This design was run with a modified .lib file in place of the original IHP SG13G2 PDK's. Gate delays, capacitances and power were changed (see the excerpt below), so these are not the results of the original IHP SG13G2. The PDK's .lef, .gds and wire RC files are unchanged.

==> src/rtl/usc_pkg.sv <==
// Shared stochastic-computing constants: default frame length and decoder state encoding.
package usc_pkg;

  localparam int unsigned USC_FRAME_LOG2 = 8;

  typedef enum logic {
    IDLE  = 1'b0,
    COUNT = 1'b1
  } state_t;

endpackage

==> src/rtl/usc_ones_counter.sv <==
// Frame bit counter and ones accumulator; load restarts a frame on the current bit.
module usc_ones_counter #(
  parameter int unsigned FRAME_LOG2 = 8,
  parameter int unsigned OWIDTH     = FRAME_LOG2 + 1
) (
  input  logic              clk,
  input  logic              rst_n,
  input  logic              en,
  input  logic              load,
  input  logic              stream_bit,
  output logic              frame_done,
  output logic [OWIDTH-1:0] sum
);

  logic [FRAME_LOG2-1:0] bitcnt;
  logic [OWIDTH-1:0]     acc;

  assign sum        = acc + OWIDTH'(stream_bit);
  // A load always wins: iSof on the last bit index aborts rather than completes.
  assign frame_done = en & ~load & (bitcnt == '1);

  always_ff @(posedge clk or negedge rst_n) begin
    if (!rst_n) begin
      bitcnt <= '0;
      acc    <= '0;
    end else if (load) begin
      bitcnt <= FRAME_LOG2'(1);
      acc    <= OWIDTH'(stream_bit);
    end else if (en) begin
      bitcnt <= bitcnt + 1'b1;
      acc    <= (bitcnt == '1) ? '0 : sum;
    end
  end

endmodule

==> src/rtl/usc_frame_decoder.sv <==
// Stochastic-to-binary decoder: ones count per frame with valid/ready output and overrun flag.
module usc_frame_decoder
  import usc_pkg::*;
#(
  parameter int unsigned FRAME_LOG2 = USC_FRAME_LOG2,
  parameter int unsigned OWIDTH     = FRAME_LOG2 + 1
) (
  input  logic              iClk,
  input  logic              iRstN,
  input  logic              iEn,
  input  logic              iSof,
  input  logic              iBit,
  input  logic              iReady,
  output logic              oValid,
  output logic [OWIDTH-1:0] oData,
  output logic              oOverrun
);

  state_t            state;
  logic              load;
  logic              cnt_en;
  logic              frame_done;
  logic [OWIDTH-1:0] sum;

  assign load   = iEn & iSof;
  assign cnt_en = iEn & (state == COUNT);

  usc_ones_counter #(
    .FRAME_LOG2 (FRAME_LOG2),
    .OWIDTH     (OWIDTH)
  ) u_counter (
    .clk        (iClk),
    .rst_n      (iRstN),
    .en         (cnt_en),
    .load       (load),
    .stream_bit (iBit),
    .frame_done (frame_done),
    .sum        (sum)
  );

  always_ff @(posedge iClk or negedge iRstN) begin
    if (!iRstN) begin
      state    <= IDLE;
      oValid   <= 1'b0;
      oData    <= '0;
      oOverrun <= 1'b0;
    end else begin
      oOverrun <= 1'b0;
      if (load) state <= COUNT;
      if (frame_done) begin
        oData    <= sum;
        oValid   <= 1'b1;
        oOverrun <= oValid & ~iReady;
      end else if (oValid & iReady) begin
        oValid <= 1'b0;
      end
    end
  end

endmodule

==> config.mk <==
export PLATFORM = ihp-sg13g2
export DESIGN_NAME = usc_frame_decoder
export DESIGN_NICKNAME = d
export VERILOG_FILES = /design/src/rtl/usc_pkg.sv /design/src/rtl/usc_ones_counter.sv /design/src/rtl/usc_frame_decoder.sv
export SDC_FILE = /design/constraint.sdc
export NUM_CORES = 1
export LEC_CHECK = 0
export CORE_UTILIZATION = 60
export DETAILED_ROUTE_END_ITERATION = 7
export DONT_BUFFER_PORTS = 1
export LIB_FILES = /design/modified/sg13g2_stdcell_typ_1p20V_25C.lib
export PLACE_DENSITY_LB_ADDON = 0.2
export SYNTH_ARGS = -nofsm -noshare
export SYNTH_HDL_FRONTEND = slang
export SYNTH_SLANG_ARGS = --single-unit
==> constraint.sdc <==
create_clock -name iClk -period 2.4 [get_ports iClk]
set_clock_uncertainty 0.05 [all_clocks]
set_input_delay 0.48 -clock iClk [delete_from_list [all_inputs] [get_ports iClk]]
set_output_delay 0.48 -clock iClk [all_outputs]
set_load 0.01 [all_outputs]
==> ihp-sg13g2_excerpts/config.mk <==
# Excerpt of ihp-sg13g2/config.mk
# The design's config.mk overrides what is set with ?=.
export DONT_USE_CELLS += \
sg13g2_lgcp_1 \
sg13g2_sighold \
sg13g2_slgcp_1 \
sg13g2_dfrbp_2
export MIN_ROUTING_LAYER    ?= Metal2
export MAX_ROUTING_LAYER    ?= Metal5
==> ihp-sg13g2_excerpts/tech.lef <==
# Excerpt of ihp-sg13g2/lef/sg13g2_tech.lef
LAYER Metal1
  TYPE ROUTING ;
  DIRECTION HORIZONTAL ;
  PITCH 0.42 ;
  WIDTH 0.16 ;
END Metal1
LAYER Metal2
  TYPE ROUTING ;
  DIRECTION VERTICAL ;
  PITCH 0.48 ;
  WIDTH 0.20 ;
END Metal2
LAYER Metal3
  TYPE ROUTING ;
  DIRECTION HORIZONTAL ;
  PITCH 0.42 ;
  WIDTH 0.20 ;
END Metal3
LAYER Metal4
  TYPE ROUTING ;
  DIRECTION VERTICAL ;
  PITCH 0.48 ;
  WIDTH 0.20 ;
END Metal4
LAYER Metal5
  TYPE ROUTING ;
  DIRECTION HORIZONTAL ;
  PITCH 0.42 ;
  WIDTH 0.20 ;
END Metal5
# Excerpt of ihp-sg13g2/lef/sg13g2_stdcell.lef
SITE CoreSite
  CLASS CORE ;
  SIZE 0.48 BY 3.78 ;
END CoreSite
==> ihp-sg13g2_excerpts/setRC.tcl <==
# Excerpt of ihp-sg13g2/setRC.tcl
# kohm/um and pF/um, for estimates until the routed wires are extracted.
set_layer_rc -layer Metal2 -resistance 2.53519E-03 -capacitance 1.69121E-04
set_layer_rc -layer Metal3 -resistance 1.54329E-03 -capacitance 1.82832E-04
set_layer_rc -layer Metal4 -resistance 6.31424E-04 -capacitance 1.66454E-04
set_layer_rc -layer Metal5 -resistance 6.84051E-04 -capacitance 8.57431E-05
set_wire_rc -signal -resistance 2.07259E-03 -capacitance 1.73072E-04
set_wire_rc -clock -resistance 2.48603E-03 -capacitance 1.44812E-04
==> ihp-sg13g2_excerpts/modified/cells.lib <==
/* modified .lib (not the original values) */
/* Excerpt of the modified library that the flow read. Cells: for some kinds of gate, the type with
   the most total area after synthesis of run 1. It also covers part of the worst setup path after
   synthesis of run 1. Delay tables are given for some arcs of that path, cut to the rows and
   columns near its slews and loads. Where several tables fit an arc's edges, the slowest sets its
   delay; tables that set no delay on this path are left out. Further tables are examples, with
   their first few index points only. Everything else is left out. */
/* /design/modified/sg13g2_stdcell_typ_1p20V_25C.lib (modified) */
library (sg13g2_stdcell_typ_1p20V_25C) {
  delay_model : table_lookup;
  capacitive_load_unit (1,pf);
  leakage_power_unit : "1pW";
  time_unit : "1ns";
  voltage_unit : "1V";
  input_threshold_pct_fall : 50;
  input_threshold_pct_rise : 50;
  nom_voltage : 1.2;
  output_threshold_pct_fall : 50;
  output_threshold_pct_rise : 50;
  slew_lower_threshold_pct_fall : 20;
  slew_lower_threshold_pct_rise : 20;
  slew_upper_threshold_pct_fall : 80;
  slew_upper_threshold_pct_rise : 80;
  power_lut_template (POWER_7x7ds1) {
    variable_1 : input_transition_time;
    variable_2 : total_output_net_capacitance;
  }
  lu_table_template (TIMING_DELAY_7x7ds1) {
    variable_1 : input_net_transition;
    variable_2 : total_output_net_capacitance;
  }
  power_lut_template (passive_POWER_7x1ds1) {
    variable_1 : input_transition_time;
  }
  cell (sg13g2_a22oi_1) {
    area : 10.8486;
    cell_leakage_power : 240.236;
    pin (Y) {
      direction : "output";
      function : "!((A1*A2)+(B1*B2))";
      timing () {
        related_pin : "A1";
        timing_sense : negative_unate;
        timing_type : combinational;
        cell_rise (TIMING_DELAY_7x7ds1) {
          index_1 ("0.0186, 0.0966");
          index_2 ("0.001, 0.0234");
          values ( \
            "0.0475863, 0.163284", \
            "0.0721846, 0.192593" \
          );
        }
      }
    }
    pin (A1) {
      direction : "input";
      capacitance : 0.00325879;
    }
    pin (A2) {
      direction : "input";
      capacitance : 0.00325047;
    }
    pin (B1) {
      direction : "input";
      capacitance : 0.00318976;
    }
    pin (B2) {
      direction : "input";
      capacitance : 0.00316616;
    }
  }
  cell (sg13g2_and4_1) {
    area : 14.5152;
    cell_leakage_power : 273.436;
    pin (X) {
      direction : "output";
      function : "(A*B*C*D)";
      timing () {
        related_pin : "C";
        timing_sense : positive_unate;
        timing_type : combinational;
        cell_rise (TIMING_DELAY_7x7ds1) {
          index_1 ("0.0966, 0.174");
          index_2 ("0.001, 0.0234");
          values ( \
            "0.142667, 0.215315", \
            "0.161438, 0.235085" \
          );
        }
      }
    }
    pin (A) {
      direction : "input";
      capacitance : 0.00189582;
    }
    pin (B) {
      direction : "input";
      capacitance : 0.00199663;
    }
    pin (C) {
      direction : "input";
      capacitance : 0.00199295;
    }
    pin (D) {
      direction : "input";
      capacitance : 0.00199932;
    }
  }
  cell (sg13g2_buf_1) {
    area : 7.2576;
    pin (X) {
      direction : "output";
      function : "A";
      timing () {
        related_pin : "A";
        timing_sense : positive_unate;
        timing_type : combinational;
        cell_rise (TIMING_DELAY_7x7ds1) {
          index_1 ("0.0186, 0.0966");
          index_2 ("0.001, 0.0234");
          values ( \
            "0.0680902, 0.157982", \
            "0.113675, 0.204442" \
          );
        }
      }
    }
    pin (A) {
      direction : "input";
      capacitance : 0.00167491;
    }
  }
  cell (sg13g2_buf_8) {
    area : 23.5872;
    cell_leakage_power : 1676.31;
    pin (X) {
      direction : "output";
      function : "A";
    }
    pin (A) {
      direction : "input";
      capacitance : 0.00633868;
    }
  }
  cell (sg13g2_dfrbpq_1) {
    area : 48.9888;
    cell_leakage_power : 791.3;
    pin (Q) {
      direction : "output";
      function : "IQ";
      timing () {
        related_pin : "CLK";
        timing_sense : non_unate;
        timing_type : rising_edge;
        cell_rise (TIMING_DELAY_7x7ds1) {
          index_1 ("0.0186, 0.0966");
          index_2 ("0.001, 0.0234, 0.039");
          values ( \
            "0.198516, 0.281376, 0.336387", \
            "0.246231, 0.329822, 0.38498" \
          );
        }
      }
    }
    pin (CLK) {
      direction : "input";
      capacitance : 0.00227114;
      internal_power () {
        rise_power (passive_POWER_7x1ds1) {
          index_1 ("0.0186, 0.0966, 0.174");
          values ( \
            "0.0148027, 0.0142851, 0.0143204" \
          );
        }
      }
    }
    pin (D) {
      direction : "input";
      capacitance : 0.00116409;
    }
    pin (RESET_B) {
      direction : "input";
      capacitance : 0.00417106;
    }
    ff (IQ,IQN) {
      clear : "RESET_B'";
      clocked_on : "CLK";
      next_state : "D";
    }
  }
  cell (sg13g2_inv_1) {
    area : 5.4432;
    cell_leakage_power : 109.626;
    pin (Y) {
      direction : "output";
      function : "!(A)";
      timing () {
        related_pin : "A";
        timing_sense : negative_unate;
        timing_type : combinational;
        cell_rise (TIMING_DELAY_7x7ds1) {
          index_1 ("0.0186, 0.0966, 0.174");
          index_2 ("0.001, 0.0234");
          values ( \
            "0.0150122, 0.0619747", \
            "0.0290784, 0.0929867", \
            "0.0361053, 0.117552" \
          );
        }
      }
    }
    pin (A) {
      direction : "input";
      capacitance : 0.00212191;
    }
  }
  cell (sg13g2_mux2_2) {
    area : 19.9584;
    cell_leakage_power : 377.336;
    pin (X) {
      direction : "output";
      function : "(!S*A0)+(S*A1)";
      timing () {
        related_pin : "A0";
        timing_sense : positive_unate;
        timing_type : combinational;
        cell_rise (TIMING_DELAY_7x7ds1) {
          index_1 ("0.0186, 0.0966, 0.174");
          index_2 ("0.001, 0.0468, 0.078");
          values ( \
            "0.0693088, 0.129177, 0.16322", \
            "0.0983205, 0.158533, 0.19252", \
            "0.119397, 0.180874, 0.21485" \
          );
        }
      }
    }
    pin (A0) {
      direction : "input";
      capacitance : 0.00260576;
    }
    pin (A1) {
      direction : "input";
      capacitance : 0.00270275;
    }
    pin (S) {
      direction : "input";
      capacitance : 0.00473965;
    }
  }
  cell (sg13g2_nand2_1) {
    area : 7.2576;
    cell_leakage_power : 142.18;
    pin (Y) {
      direction : "output";
      function : "!(A*B)";
      internal_power () {
        related_pin : "B";
        rise_power (POWER_7x7ds1) {
          index_1 ("0.0186, 0.0966, 0.174");
          index_2 ("0.001, 0.0234, 0.039");
          values ( \
            "0.00276214, 0.00297105, 0.0029361", \
            "0.00254612, 0.00277829, 0.00278565", \
            "0.00271086, 0.00269097, 0.00274352" \
          );
        }
      }
    }
    pin (A) {
      direction : "input";
      capacitance : 0.00303023;
    }
    pin (B) {
      direction : "input";
      capacitance : 0.00312703;
    }
  }
  cell (sg13g2_nand4_1) {
    area : 10.8864;
    pin (Y) {
      direction : "output";
      function : "!(A*B*C*D)";
      timing () {
        related_pin : "D";
        timing_sense : negative_unate;
        timing_type : combinational;
        cell_fall (TIMING_DELAY_7x7ds1) {
          index_1 ("0.0186, 0.0966");
          index_2 ("0.001, 0.0234");
          values ( \
            "0.0978884, 0.30785", \
            "0.128377, 0.342182" \
          );
        }
      }
    }
    pin (A) {
      direction : "input";
      capacitance : 0.00301458;
    }
    pin (B) {
      direction : "input";
      capacitance : 0.00316086;
    }
    pin (C) {
      direction : "input";
      capacitance : 0.00318052;
    }
    pin (D) {
      direction : "input";
      capacitance : 0.00314931;
    }
  }
  cell (sg13g2_nor2_1) {
    area : 7.2576;
    cell_leakage_power : 150.092;
    pin (Y) {
      direction : "output";
      function : "!(A+B)";
      timing () {
        related_pin : "A";
        timing_sense : negative_unate;
        timing_type : combinational;
        cell_rise (TIMING_DELAY_7x7ds1) {
          index_1 ("0.0186, 0.0966, 0.174");
          index_2 ("0.001, 0.0234, 0.039");
          values ( \
            "0.0356557, 0.146979, 0.223292", \
            "0.055769, 0.173434, 0.250003", \
            "0.0666978, 0.196517, 0.274062" \
          );
        }
      }
    }
    pin (A) {
      direction : "input";
      capacitance : 0.00243254;
    }
    pin (B) {
      direction : "input";
      capacitance : 0.00233525;
    }
  }
  cell (sg13g2_o21ai_1) {
    area : 9.072;
    cell_leakage_power : 164.632;
    pin (Y) {
      direction : "output";
      function : "!((A1+A2)*B1)";
      timing () {
        related_pin : "A2";
        timing_sense : negative_unate;
        timing_type : combinational;
        cell_rise (TIMING_DELAY_7x7ds1) {
          index_1 ("0.0186, 0.0966");
          index_2 ("0.001, 0.0234");
          values ( \
            "0.0771986, 0.2856", \
            "0.116025, 0.332629" \
          );
        }
      }
      internal_power () {
        related_pin : "B1";
        rise_power (POWER_7x7ds1) {
          index_1 ("0.0186, 0.0966");
          index_2 ("0.001, 0.0234, 0.039");
          values ( \
            "0.00245112, 0.00319442, 0.00318338", \
            "0.00222914, 0.00285281, 0.00290921" \
          );
        }
      }
    }
    pin (A1) {
      direction : "input";
      capacitance : 0.00269724;
    }
    pin (A2) {
      direction : "input";
      capacitance : 0.00267248;
    }
    pin (B1) {
      direction : "input";
      capacitance : 0.0025677;
    }
  }
  cell (sg13g2_or2_1) {
    area : 9.072;
    cell_leakage_power : 166.598;
    pin (X) {
      direction : "output";
      function : "(A+B)";
      timing () {
        related_pin : "A";
        timing_sense : positive_unate;
        timing_type : combinational;
        cell_rise (TIMING_DELAY_7x7ds1) {
          index_1 ("0.0186, 0.0966");
          index_2 ("0.001, 0.0234");
          values ( \
            "0.074404, 0.16149", \
            "0.12346, 0.211237" \
          );
        }
      }
    }
    pin (A) {
      direction : "input";
      capacitance : 0.00192563;
    }
    pin (B) {
      direction : "input";
      capacitance : 0.00179175;
    }
  }
  cell (sg13g2_xnor2_1) {
    area : 14.5152;
    cell_leakage_power : 377.848;
    pin (Y) {
      direction : "output";
      function : "!(A^B)";
    }
    pin (A) {
      direction : "input";
      capacitance : 0.00573423;
    }
    pin (B) {
      direction : "input";
      capacitance : 0.00519008;
    }
  }
  cell (sg13g2_xor2_1) {
    area : 14.5152;
    pin (X) {
      direction : "output";
      function : "(A^B)";
      timing () {
        related_pin : "B";
        timing_sense : positive_unate;
        timing_type : combinational;
        when : "!A";
        cell_fall (TIMING_DELAY_7x7ds1) {
          index_1 ("0.0966, 0.174, 0.3294");
          index_2 ("0.001, 0.0234");
          values ( \
            "0.126761, 0.197223", \
            "0.150779, 0.223015", \
            "0.184831, 0.260592" \
          );
        }
      }
    }
    pin (A) {
      direction : "input";
      capacitance : 0.00586018;
    }
    pin (B) {
      direction : "input";
      capacitance : 0.00523832;
    }
  }
}
The following results are with the modified .lib, not the original.
After elaboration in Yosys (flattened, before gate mapping)
Cells that the tools add are included.
{ "word_totals": {"ramBits": 0, "word_cells": 27, "mem_bits_ro": 0, "memories": 0, "latch_bits": 0, "reg_bits": 29} }
{ "classes": {"reduce_logical": 2, "multipliers": 0, "n_bitwise": 8, "shift": 0, "add_sub_neg": 2, "n_mux": 8, "div_mod_pow": 0, "order_cmp": 0, "n_eq_ne": 1} }
{ "ops": {"columns": ["operator", "count"], "rows": [
  ["9-bit 2-to-1 mux", 3],
  ["8-bit 2-to-1 mux", 2],
  ["9-bit by 1-bit adder with 9-bit output", 1],
  ["8-bit by 1-bit adder with 8-bit output, second input constant", 1],
  ["8-bit == test, second input constant", 1],
  ["1-bit bitwise AND", 6],
  ["2-bit nonzero test", 2],
  ["1-bit 2-to-1 mux", 3],
  ["1-bit NOT", 2]
]} }

Longest topological paths before layout
Gate-level depths: netlist of run 1.
{ "depth": {"word_depth": 5, "depth_mapped": 7, "mapped_depth_nobuf": 4} }

Cells and area by module
A second synthesis of run 1 with hierarchy kept.
{ "unflattened": {"cells_unflattened": 146, "hier_area_um2": 2732.5} }
{ "modules_own_cells": {"columns": ["module", "area_per_inst_um2", "cells_each", "instances"], "rows": [
  ["usc_ones_counter", 1879.7, 118, 1],
  ["usc_frame_decoder", 852.8, 28, 1]
]} }

Least setup slack after synthesis of run 1
No wires, ideal clock.
{ "synth_timing": {"kind": "input to register", "from": "in iBit", "to": "reg oData[6]", "path_stages": 5, "setup_time_ps": 169, "arrival_ps": 1245, "n_path_buf": 1, "slack_ps": 936, "cell_sequence": "buf_1 and4_1 nand4_1 xor2_1 o21ai_1"} }
{ "synth_via": {"elab_chain_cells": 1} }
{ "synth_rtl": {"columns": ["element", "line", "source"], "rows": [
  ["start: declaration", "usc_frame_decoder.sv:12", "input logic iBit,"],
  ["9-bit by 1-bit adder with 9-bit output", "usc_ones_counter.sv:18", "assign sum = acc + OWIDTH'(stream_bit);"],
  ["end signal: assignment", "usc_frame_decoder.sv:51", "oData <= sum;"],
  ["end: declaration", "usc_frame_decoder.sv:15", "output logic [OWIDTH-1:0] oData,"]
]} }
No other way between the ends.
A chain may end at the register's enable or synchronous reset.

Worst setup path in the final report of run 1
{ "layout_timing": {"from": "reg u_counter.bitcnt[0]", "to": "reg oData[8]"} }
{ "layout_via": {"elab_chain_cells": 2} }
{ "layout_rtl": {"columns": ["element", "line", "source"], "rows": [
  ["start: declaration", "usc_ones_counter.sv:15", "logic [FRAME_LOG2-1:0] bitcnt;"],
  ["start signal: assignment", "usc_ones_counter.sv:30", "bitcnt <= bitcnt + 1'b1;"],
  ["8-bit == test", "usc_ones_counter.sv:20", "assign frame_done = en & ~load & (bitcnt == '1);"],
  ["1-bit bitwise AND", "usc_ones_counter.sv:20", null]
]} }
No other way between the ends.

Use of the excerpt's cells after synthesis of run 1
{ "synth_cell_usage": {"columns": ["cell", "count", "total_area_um2"], "rows": [
  ["dfrbpq_1", 29, 1420.7],
  ["nand2_1", 21, 152.4],
  ["o21ai_1", 16, 145.2],
  ["xnor2_1", 9, 130.6],
  ["nor2_1", 16, 116.1],
  ["nand4_1", 9, 98.0],
  ["and4_1", 4, 58.1],
  ["xor2_1", 4, 58.1],
  ["a22oi_1", 5, 54.2],
  ["buf_8", 2, 47.2],
  ["buf_1", 6, 43.5],
  ["inv_1", 8, 43.5],
  ["mux2_2", 1, 20.0],
  ["or2_1", 2, 18.1],
  ["other types (11)", 25, 283.0],
  ["total", 157, 2688.8]
]} }

Worst setup path after synthesis of run 1, arc by arc
No wires, ideal clock.
{ "synth_path_start": {"kind": "input to register", "port_arrival_ns": 0.4800} }
{ "synth_arcs": {"columns": ["cell", "arc", "edge_in_out", "input_transition_ns", "load_pF", "arc_delay_ns", "t_out_ns"], "rows": [
  ["buf_1", "A->X", "rise->rise", 0.0000, 0.0224, 0.1429, 0.6229],
  ["and4_1", "C->X", "rise->rise", 0.1364, 0.0106, 0.1838, 0.8067],
  ["nand4_1", "D->Y", "rise->fall", 0.0599, 0.0083, 0.1832, 0.9899],
  ["xor2_1", "B->X", "fall->fall", 0.1591, 0.0025, 0.1510, 1.1409],
  ["o21ai_1", "A2->Y", "fall->rise", 0.0688, 0.0012, 0.1036, 1.2446]
]} }
{ "synth_path_end": {"arrival_ns": 1.2446, "required_ns": 2.1805, "slack_ns": 0.9360} }

The following results are with the modified .lib, not the original.
==> results_dict.tcl, run 1 <==
set metrics [dict create \
    cp_num_cells 4 \
    r2r_start "u_counter.bitcnt[0]" \
    die_w_um 102 \
    rsz0062_at_grt "no" \
    synth_area_um2 2690 \
    clk_pin_slew_worst_paths_ns 0.07 \
    start_util_pct 63.2 \
    hold_path_depth 1 \
    htreeDepth 3 \
    period_minus_slack_ns 1.68 \
    setup_viol 0 \
    cpMaxStageDelayCell "or4_1" \
    layout.cells.most_common_list "29 x dfrbpq_1, 21 x nand2_1, 16 x nor2_1, 16 x o21ai_1, 11 x inv_1" \
    io_buffers 0 \
    cts_tree "built" \
    dp_hpwl_um 2690 \
    drt-vias-per-instance 6.44 \
    cp-end-kind "flip-flop" \
    die_height_um 102 \
    cts_resized 0 \
    cp_cell_sequence "nand4_1 > or4_1 > buf_1 > o21ai_1" \
    tightest_slew_ns 0.404 \
    cts-root-buf "buf_2" \
    period_share_pct 70.1 \
    antenna-diode-count 0 \
    wl_metal2_um 1960 \
    dr_wl_metal4_um 77 \
    ys.warnings.count 1 \
    slowest_delay_ns 0.46 \
    multi_input_area_um2 1090 \
    grt_pass1_vias 1084 \
    crit_family "simple AND/OR/NAND/NOR gates" \
    crit_type "reg -> reg" \
    path_buf_inv 1 \
    r2r_slack_ns 0.72 \
    regArea_um2 1420 \
    grt_use_total_pct 5.62 \
    clock.fmax_mhz 594 \
    antenna_found_initial 0 \
    synth.avg_cell_area_um2 17.1 \
    ys_ff_latch 29 \
    drive_above_1_share_pct 6.06 \
    cts_setup_buffers 0 \
    num_vias 1062 \
    p_per_area_nw_per_um2 448 \
    drtPass1Iterations 4 \
    cts.sinks 29 \
    netlist_instances 157 \
    critPathCapture "oData[8]" \
    worstPathArrival_ns 1.77 \
    finalMaxSlewViolations 0 \
    synth_cell_type_count 25 \
    total_power_uw 1200 \
    worstSetupStartpoint "u_counter.bitcnt[0]" \
    fin_tns_setup_ns 0 \
    wl_metal3_um 1660 \
    row_count 17 \
    pin_count 17 \
    syn-num-nets 163 \
    drv_fanout 0 \
    area_growth_pct -0.0673 \
    relSlewSlack_pct 83.9 \
    routabilityCongestion 0.492 \
    drc 0 \
    maxCapViolations 0 \
    ir_worst_vdd_v 0.00428 \
    seq_area_frac_synth_pct 52.8 \
    die-area_um2 10400 \
    wl_per_cell_um 22.4 \
    path_max_fanout 8 \
    final_common_cell "dfrbpq_1" \
    fill_cells 210 \
    r2r_end "oData[8]" \
    numCtsBuffers 9 \
    antenna_left 0 \
    r2r_cells 4 \
    finalInstanceArea_um2 2690 \
    post_dp_cell_area_um2 2590 \
    drt_iter0_drc 95 \
    holdBufCountCts 0 \
    hold_viol 0 \
    worstPathRequired_ns 2.49 \
    insertion_delay_ns 0.32 \
    crit_path_start_kind "flip-flop" \
    grt_pass1_wl_um 6190 \
    overflow 0 \
    final_nets 170 \
    grt_max_degree 30 \
    taps 0 \
    core_um2 4260 \
    routed_wl_um 3700 \
    cts_buffer_depth 2 \
    p_leak_uw 0.151 \
    hold_path.class "in -> reg" \
    status "finished, final reports clean" \
]
-- power breakdown --
group | internal, uW | switching, uW
logic | 44.5 | 24.7
registers | 928 | 28.0
clock network | 82.7 | 94.4
total | 1060 | 147
-- flip-flops by register name (all words and copies together) (netlist names) --
name              count
oData                 9
oValid                1
u_counter.acc         9
u_counter.bitcnt      8
oOverrun              1
state                 1
-- per-layer routing --
layer / track usage, % / up-vias / share of wire, %
Metal5: 0 / - / 0
Metal4: 0.280 / 0 / 2.1
Metal3: 8.36 / 16 / 45
Metal2: 14.8 / 476 / 53
Metal1: - / 570 / -
-- synthesized netlist by cell type --
library cell,count,area (um2)
and2_1,4,36.3
or2_1,2,18.1
inv_1,8,43.5
xnor2_1,9,131
and3_1,1,12.7
o21ai_1,16,145
buf_8,2,47.2
a21o_1,2,25.4
buf_1,6,43.5
nor2_1,16,116
nor3_1,1,9.07
or4_1,1,14.5
dfrbpq_1,29,1420
and4_1,4,58.1
xor2_1,4,58.1
a22oi_1,5,54.2
nand2_1,21,152
nand3_1,4,36.3
nand4_1,9,98.0
nor2b_1,2,18.1
buf_16,1,45.4
mux2_2,1,20.0
nand3b_1,1,12.7
nand2b_1,4,36.3
a21oi_1,4,36.3
-- area by class of cell --
type	instances	area share, %
Clock buffer	9	3.04
Clock inverter	3	0.608
Sequential cell	29	52.9
Timing Repair Buffer	5	1.35
Multi-Input combinational cell	111	40.5
Inverter	8	1.62
-- metrics by stage --
stage	hold WS (ns)	std cells	worst slack (ns)	util, %
after floorplan	0.288	157	0.936	-
after global placement	0.316	153	0.806	60.8
after detailed placement	0.319	153	0.763	60.8
after CTS	0.197	165	0.729	63.1
after global routing	0.142	165	0.597	63.1
final	0.208	165	0.717	63.1
-- how the worst min path moves through the flow --
stage / startpoint / end / slack, ns
2_1_floorplan: oData[3] / oData[3] / 0.29
3_3_place_gp: u_counter.acc[8] / u_counter.acc[8] / 0.32
3_5_place_dp: oData[3] / oData[3] / 0.32
4_1_cts: iEn / u_counter.bitcnt[5] / 0.20
5_1_grt: iEn / u_counter.bitcnt[5] / 0.14
6_report: iEn / u_counter.bitcnt[5] / 0.21
-- logic make-up after synthesis --
| family | synth area share (%) |
|---|---|
| buffers and inverters | 6.68 |
| AND/OR/NAND/NOR | 23.0 |
| AO/OA/AOI/OAI | 9.71 |
| flip-flops | 52.8 |
| multiplexers | 0.742 |
| XOR/XNOR | 7.02 |
No activity file was read; power rests on OpenSTA's default activity.
==> inputs of run 2 (changes only) <==
- clock period: 2.4 -> 1.6 ns (I/O delays scaled with it)
The following results are with the modified .lib, not the original.
==> run 2 against run 1 <==
Effect of this change:
- first-iteration DRC count is 49% lower
- combinational power increased by 50%
- sequential power increased by 50%
- cell area increased by 1.4%
- utilization is 0.90 points higher
- sequential share of layout area is 0.74 points lower
- die area unchanged
==> results_dict.tcl, run 2 (synthesis gave the netlist of run 1 again) <==
set metrics [dict create \
    status "finished, final reports clean" \
    top_regs "oData: 9 flops, u_counter.acc: 9 flops, u_counter.bitcnt: 8 flops" \
    die-area_um2 10400 \
    row_count 17 \
    clock.fmax_mhz 675 \
    cts-root-buf "buf_2" \
    setup_viol 0 \
    overflow 0 \
    post_dp_cell_area_um2 2610 \
    worst_slack_ns 0.119 \
    cpMaxStageDelayCell "or4_1" \
    insertion_delay_ns 0.32 \
    finalInstanceArea_um2 2730 \
    area_growth_pct 1.35 \
    dp_hpwl_um 2690 \
    fin_hold_ws_ns 0.0699 \
    htreeDepth 3 \
    period_minus_slack_ns 1.48 \
    period_share_pct 92.5 \
    final_common_cell "dfrbpq_1" \
    wl_per_cell_um 21.7 \
    die_w_um 102 \
    worstPathRequired_ns 1.67 \
    relSlewSlack_pct 80.8 \
    holdBufCountCts 0 \
    maxCapViolations 0 \
    grt_use_total_pct 5.45 \
    drtPass1Iterations 4 \
    grt_pass1_vias 1077 \
    antenna_found_initial 0 \
    slowest_delay_ns 0.43 \
    drv_fanout 0 \
    clk_pin_slew_worst_paths_ns 0.08 \
    cp-end-kind "flip-flop" \
    fin_tns_setup_ns 0 \
    numCtsBuffers 9 \
    drt-vias-per-instance 6.18 \
    routed_wl_um 3670 \
    antenna_left 0 \
    num_vias 1045 \
    finalMaxSlewViolations 0 \
    p_per_area_nw_per_um2 663 \
    grt_max_degree 30 \
    path_buf_inv 1 \
    rsz0062_at_grt "no" \
    drive_above_1_share_pct 7.10 \
    crit_path_start_kind "flip-flop" \
    die_height_um 102 \
    path_max_fanout 8 \
    layout.cells.most_common_list "29 x dfrbpq_1, 21 x nand2_1, 16 x nor2_1, 16 x o21ai_1, 11 x inv_1" \
    worstPathArrival_ns 1.55 \
    cts.sinks 29 \
    routabilityCongestion 0.493 \
    ir_worst_vdd_v 0.00571 \
    p_leak_uw 0.150 \
    final_nets 174 \
    cts_buffer_depth 2 \
    hold_viol 0 \
    drt_iter0_drc 48 \
    antenna-diode-count 0 \
    pin_count 17 \
    taps 0 \
    core_um2 4260 \
    grt_pass1_wl_um 6260 \
    place_ws_ns 0.0725 \
    io_buffers 0 \
    cp_cell_sequence "nand4_1 > or4_1 > buf_4 > o21ai_1" \
    drc 0 \
    cts_tree "built" \
    tightest_slew_ns 0.482 \
    crit_family "simple AND/OR/NAND/NOR gates" \
    hold_path.class "in -> async" \
    crit_type "reg -> reg" \
    start_util_pct 63.2 \
]
[run 2: changes by cell type in the layout (fill, tap and decap cells not counted)]
cell   change
buf_2      +1
buf_4      +1
buf_1      +2
[run 2: cell type report]
class,count,area [um2]
inverters,8,43.5
flip-flops and latches,29,1420
fillers,202,1530
multi-input cells,111,1090
repair buffers,9,74.4
clock inverters,3,16.3
clock buffers,9,81.6
[run 2: what timing repair did]
item | CTS | global route
setup buffers | 0 | 2
endpoints found under the setup margin | 0 | 4
hold endpoints to repair | 0 | 0
resized for setup | 0 | 1
[run 2: routing by layer]
| layer | GRT usage [%] | routed length [um] | vias up |
|---|---|---|---|
| Metal5 | 0 | 0 | - |
| Metal4 | 0 | 28 | 0 |
| Metal3 | 8.94 | 1660 | 6 |
| Metal2 | 13.4 | 1980 | 463 |
| Metal1 | - | - | 576 |
[run 2: power by group]
group          switching (uW)  total (uW)  internal, uW
Clock                     145         269           124
Combinational            36.8         104          67.4
Sequential               40.9        1430          1390
[run 2: final timing paths]
| kind | from | to | slack [ns] | cells after the start |
|---|---|---|---|---|
| setup / recovery | u_counter.bitcnt[4] | oData[5] | 0.12 | 4 |
| hold / removal | iRstN | u_counter.bitcnt[0] | 0.07 | 0 |
| setup reg to reg | u_counter.bitcnt[4] | oData[5] | 0.12 | 4 |
| hold reg to reg | oData[3] | oData[3] | 0.33 | 2 |
| max in group asynchronous | iRstN | u_counter.acc[7] | 1.38 | 0 |
| min in group iClk | iEn | u_counter.bitcnt[5] | 0.07 | 1 |
[run 2: through the flow]
stage                     util, %  power [uW]  std cells
after floorplan                 -        1560        157
after global placement       61.3        1560        155
after global routing         64.0        1860        169
final                        64.0        1810        169
after detailed placement     61.3        1560        155
after CTS                    63.6        1810        167
==> inputs of run 3 (changes only) <==
- ABC_AREA: unset -> 1
- clock period: 1.6 -> 1.4 ns (I/O delays scaled with it)
The following results are with the modified .lib, not the original.
==> run 3 against run 2 <==
Effect of this change:
- synthesized cell count up 3.8%
- utilization down 0.40 points
- clock-buffer cell count unchanged
- routed wire length decreased by 4.0%
- register-to-register slack better by 0.04 ns
- total power increased by 6.5%
- via count is 1.5% lower
- critical path type unchanged
- largest cell class unchanged
==> results_dict.tcl, run 3 <==
set metrics [dict create \
    area_growth_pct 2.65 \
    grt_max_degree 30 \
    cts_resized 0 \
    cts_tree "built" \
    cp_cell_sequence "nand2_2 > nand2b_1 > nor2b_2 > inv_2 > nor3_2 > and2_1 > buf_2 > nor2b_1 > a21oi_1 > inv_1" \
    routabilityCongestion 0.472 \
    grt_use_total_pct 5.43 \
    yosysMostFrequentCell "inv_1" \
    status "finished, final reports clean" \
    overflow 0 \
    grt_pass1_wl_um 6060 \
    synth.avg_cell_area_um2 16.0 \
    synth_area_um2 2600 \
    cp_num_cells 10 \
    htreeDepth 3 \
    seq_area_frac_synth_pct 54.6 \
    worstSetupStartpoint "u_counter.bitcnt[0]" \
    cts-root-buf "buf_2" \
    synthTopCellsByArea "dfrbpq_1 55%, inv_1 8.0%, nor2_1 7.0%" \
    die-area_um2 10200 \
    drc 0 \
    r2r_cells 10 \
    p_leak_uw 0.145 \
    wl_metal3_um 1530 \
    final_common_cell "inv_1" \
    dr_wl_metal4_um 124 \
    taps 0 \
    maxCapViolations 0 \
    p_per_area_nw_per_um2 721 \
    hold_viol 0 \
    final_nets 183 \
    routed_wl_um 3520 \
    drv_fanout 0 \
    cts_buffer_depth 2 \
    cp-end-kind "flip-flop" \
    drtPass1Iterations 4 \
    syn-num-nets 169 \
    drt-vias-per-instance 5.78 \
    crit_family "simple AND/OR/NAND/NOR gates" \
    layout.cells.most_common_list "41 x inv_1, 28 x dfrbpq_1, 25 x nor2_1" \
    yosysTopAreaCellShare_pct 54.6 \
    wl_metal2_um 1870 \
    synth-main-ff-cell "dfrbpq_1" \
    worstPathRequired_ns 1.52 \
    core_um2 4190 \
    antenna-diode-count 0 \
    synth_cell_type_count 25 \
    path_buf_inv 3 \
    row_count 17 \
    worstPathArrival_ns 1.36 \
    cpMaxStageDelayCell "dfrbpq_2" \
    die_w_um 101 \
    finalMaxSlewViolations 0 \
    slowest_delay_ns 0.28 \
    cts.sinks 29 \
    relSlewSlack_pct 89.2 \
    tightest_slew_ns 0.270 \
    fill_cells 223 \
    ys.warnings.count 1 \
    ys_ff_latch 29 \
    comb_power_share_pct 3.5 \
    crit_path_start_kind "flip-flop" \
    fin_hold_ws_ns 0.0434 \
    top_regs "oData: 9 flops, u_counter.acc: 9 flops, u_counter.bitcnt: 8 flops" \
    period_share_pct 88.5 \
    fin_tns_setup_ns 0 \
    antenna_left 0 \
    wl_per_cell_um 19.8 \
    drt_iter0_drc 62 \
    clock.fmax_mhz 807 \
    swShare_pct 10.7 \
    start_util_pct 62.0 \
    power_frac_clock_pct 15.8 \
    drive_above_1_share_pct 11.8 \
    io_buffers 0 \
    synth_top_cell_by_area "dfrbpq_1" \
    ir_worst_vdd_v 0.00507 \
    netlist_instances 163 \
    dp_hpwl_um 2630 \
    antenna_found_initial 0 \
    num_vias 1029 \
    grt_pass1_vias 1065 \
    rsz0062_at_grt "no" \
    numCtsBuffers 9 \
    insertion_delay_ns 0.30 \
    period_minus_slack_ns 1.24 \
    yosys-top-cells-count "38 x inv_1, 29 x dfrbpq_1, 25 x nor2_1" \
    pin_count 17 \
    r2r_start "u_counter.bitcnt[0]" \
    clk_pin_slew_worst_paths_ns 0.07 \
    switchingPower_uw 207 \
    cts_setup_buffers 0 \
    setup_viol 0 \
    path_max_fanout 8 \
    die_height_um 101 \
    holdBufCountCts 0 \
    intPower_uw 1720 \
    hold_path.class "in -> async" \
    crit_type "reg -> reg" \
    seqPwrFrac_pct 80.7 \
]
## run 3: cell types whose count changed in the layout (fill, tap and decap cells not counted), sizes merged, moves of 10 or more
cell / before / now
nand2: 21 / 5
o21ai: 16 / 0
inv: 11 / 42
a21oi: 4 / 14
nor2b: 2 / 14
## run 3: area by class of cell
| cell class | instances | area (um2) | area share [%] |
|---|---|---|---|
| flip-flops and latches | 29 | 1420 | 53.3 |
| multi-input cells | 91 | 880 | 33.0 |
| inverters | 39 | 214 | 8.02 |
| clock buffers | 9 | 81.6 | 3.06 |
| repair buffers | 7 | 54.4 | 2.04 |
| clock inverters | 3 | 16.3 | 0.612 |
## run 3: worst paths after layout
check / endpoint / slack (ns)
min in group iClk: oOverrun / 0.04
max in group asynchronous: u_counter.bitcnt[4] / 1.22
worst max-delay path: oData[2] / 0.16
worst min register to register: state / 0.29
worst max register to register: oData[2] / 0.16
worst min-delay path: oData[4] / 0.04
## run 3: stage by stage
stage | setup slack, ns | instance area [um2] | power [uW] | instances | utilization [%]
global placement | 0.154 | 2570 | 1640 | 166 | 61.2
detailed placement | 0.0997 | 2570 | 1650 | 166 | 61.2
global route | 0.0426 | 2670 | 1970 | 178 | 63.6
floorplan | 0.258 | 2600 | 1630 | 163 | -
finish | 0.161 | 2670 | 1920 | 178 | 63.6
CTS | 0.0660 | 2660 | 1930 | 178 | 63.5
## run 3: per-layer routing
| metal | global-route usage (%) | part of all wire, % |
|---|---|---|
| Metal5 | 0 | 0 |
| Metal4 | 0 | 3.5 |
| Metal2 | 14.5 | 53 |
| Metal3 | 8.13 | 43 |
## run 3: cell families (layout without fill, tap and decap cells)
family,count (synthesis),in the layout,share of synthesized area (%)
DFF,29,29,54.6
buffers and inverters,43,58,11.5
xor gates and xnor gates,5,5,2.79
AOI/OAI and AO/OA,22,22,8.57
and+or+nand+nor,64,64,22.5
## run 3: power groups by stage
stage                     clock network [uW]  registers [uW]  logic (uW)
after floorplan                            0            1580        57.2
after global placement                     0            1580        66.6
after detailed placement                   0            1580        67.4
after CTS                                312            1550        68.4
after global routing                     342            1550        77.0
final                                    304            1550        67.5
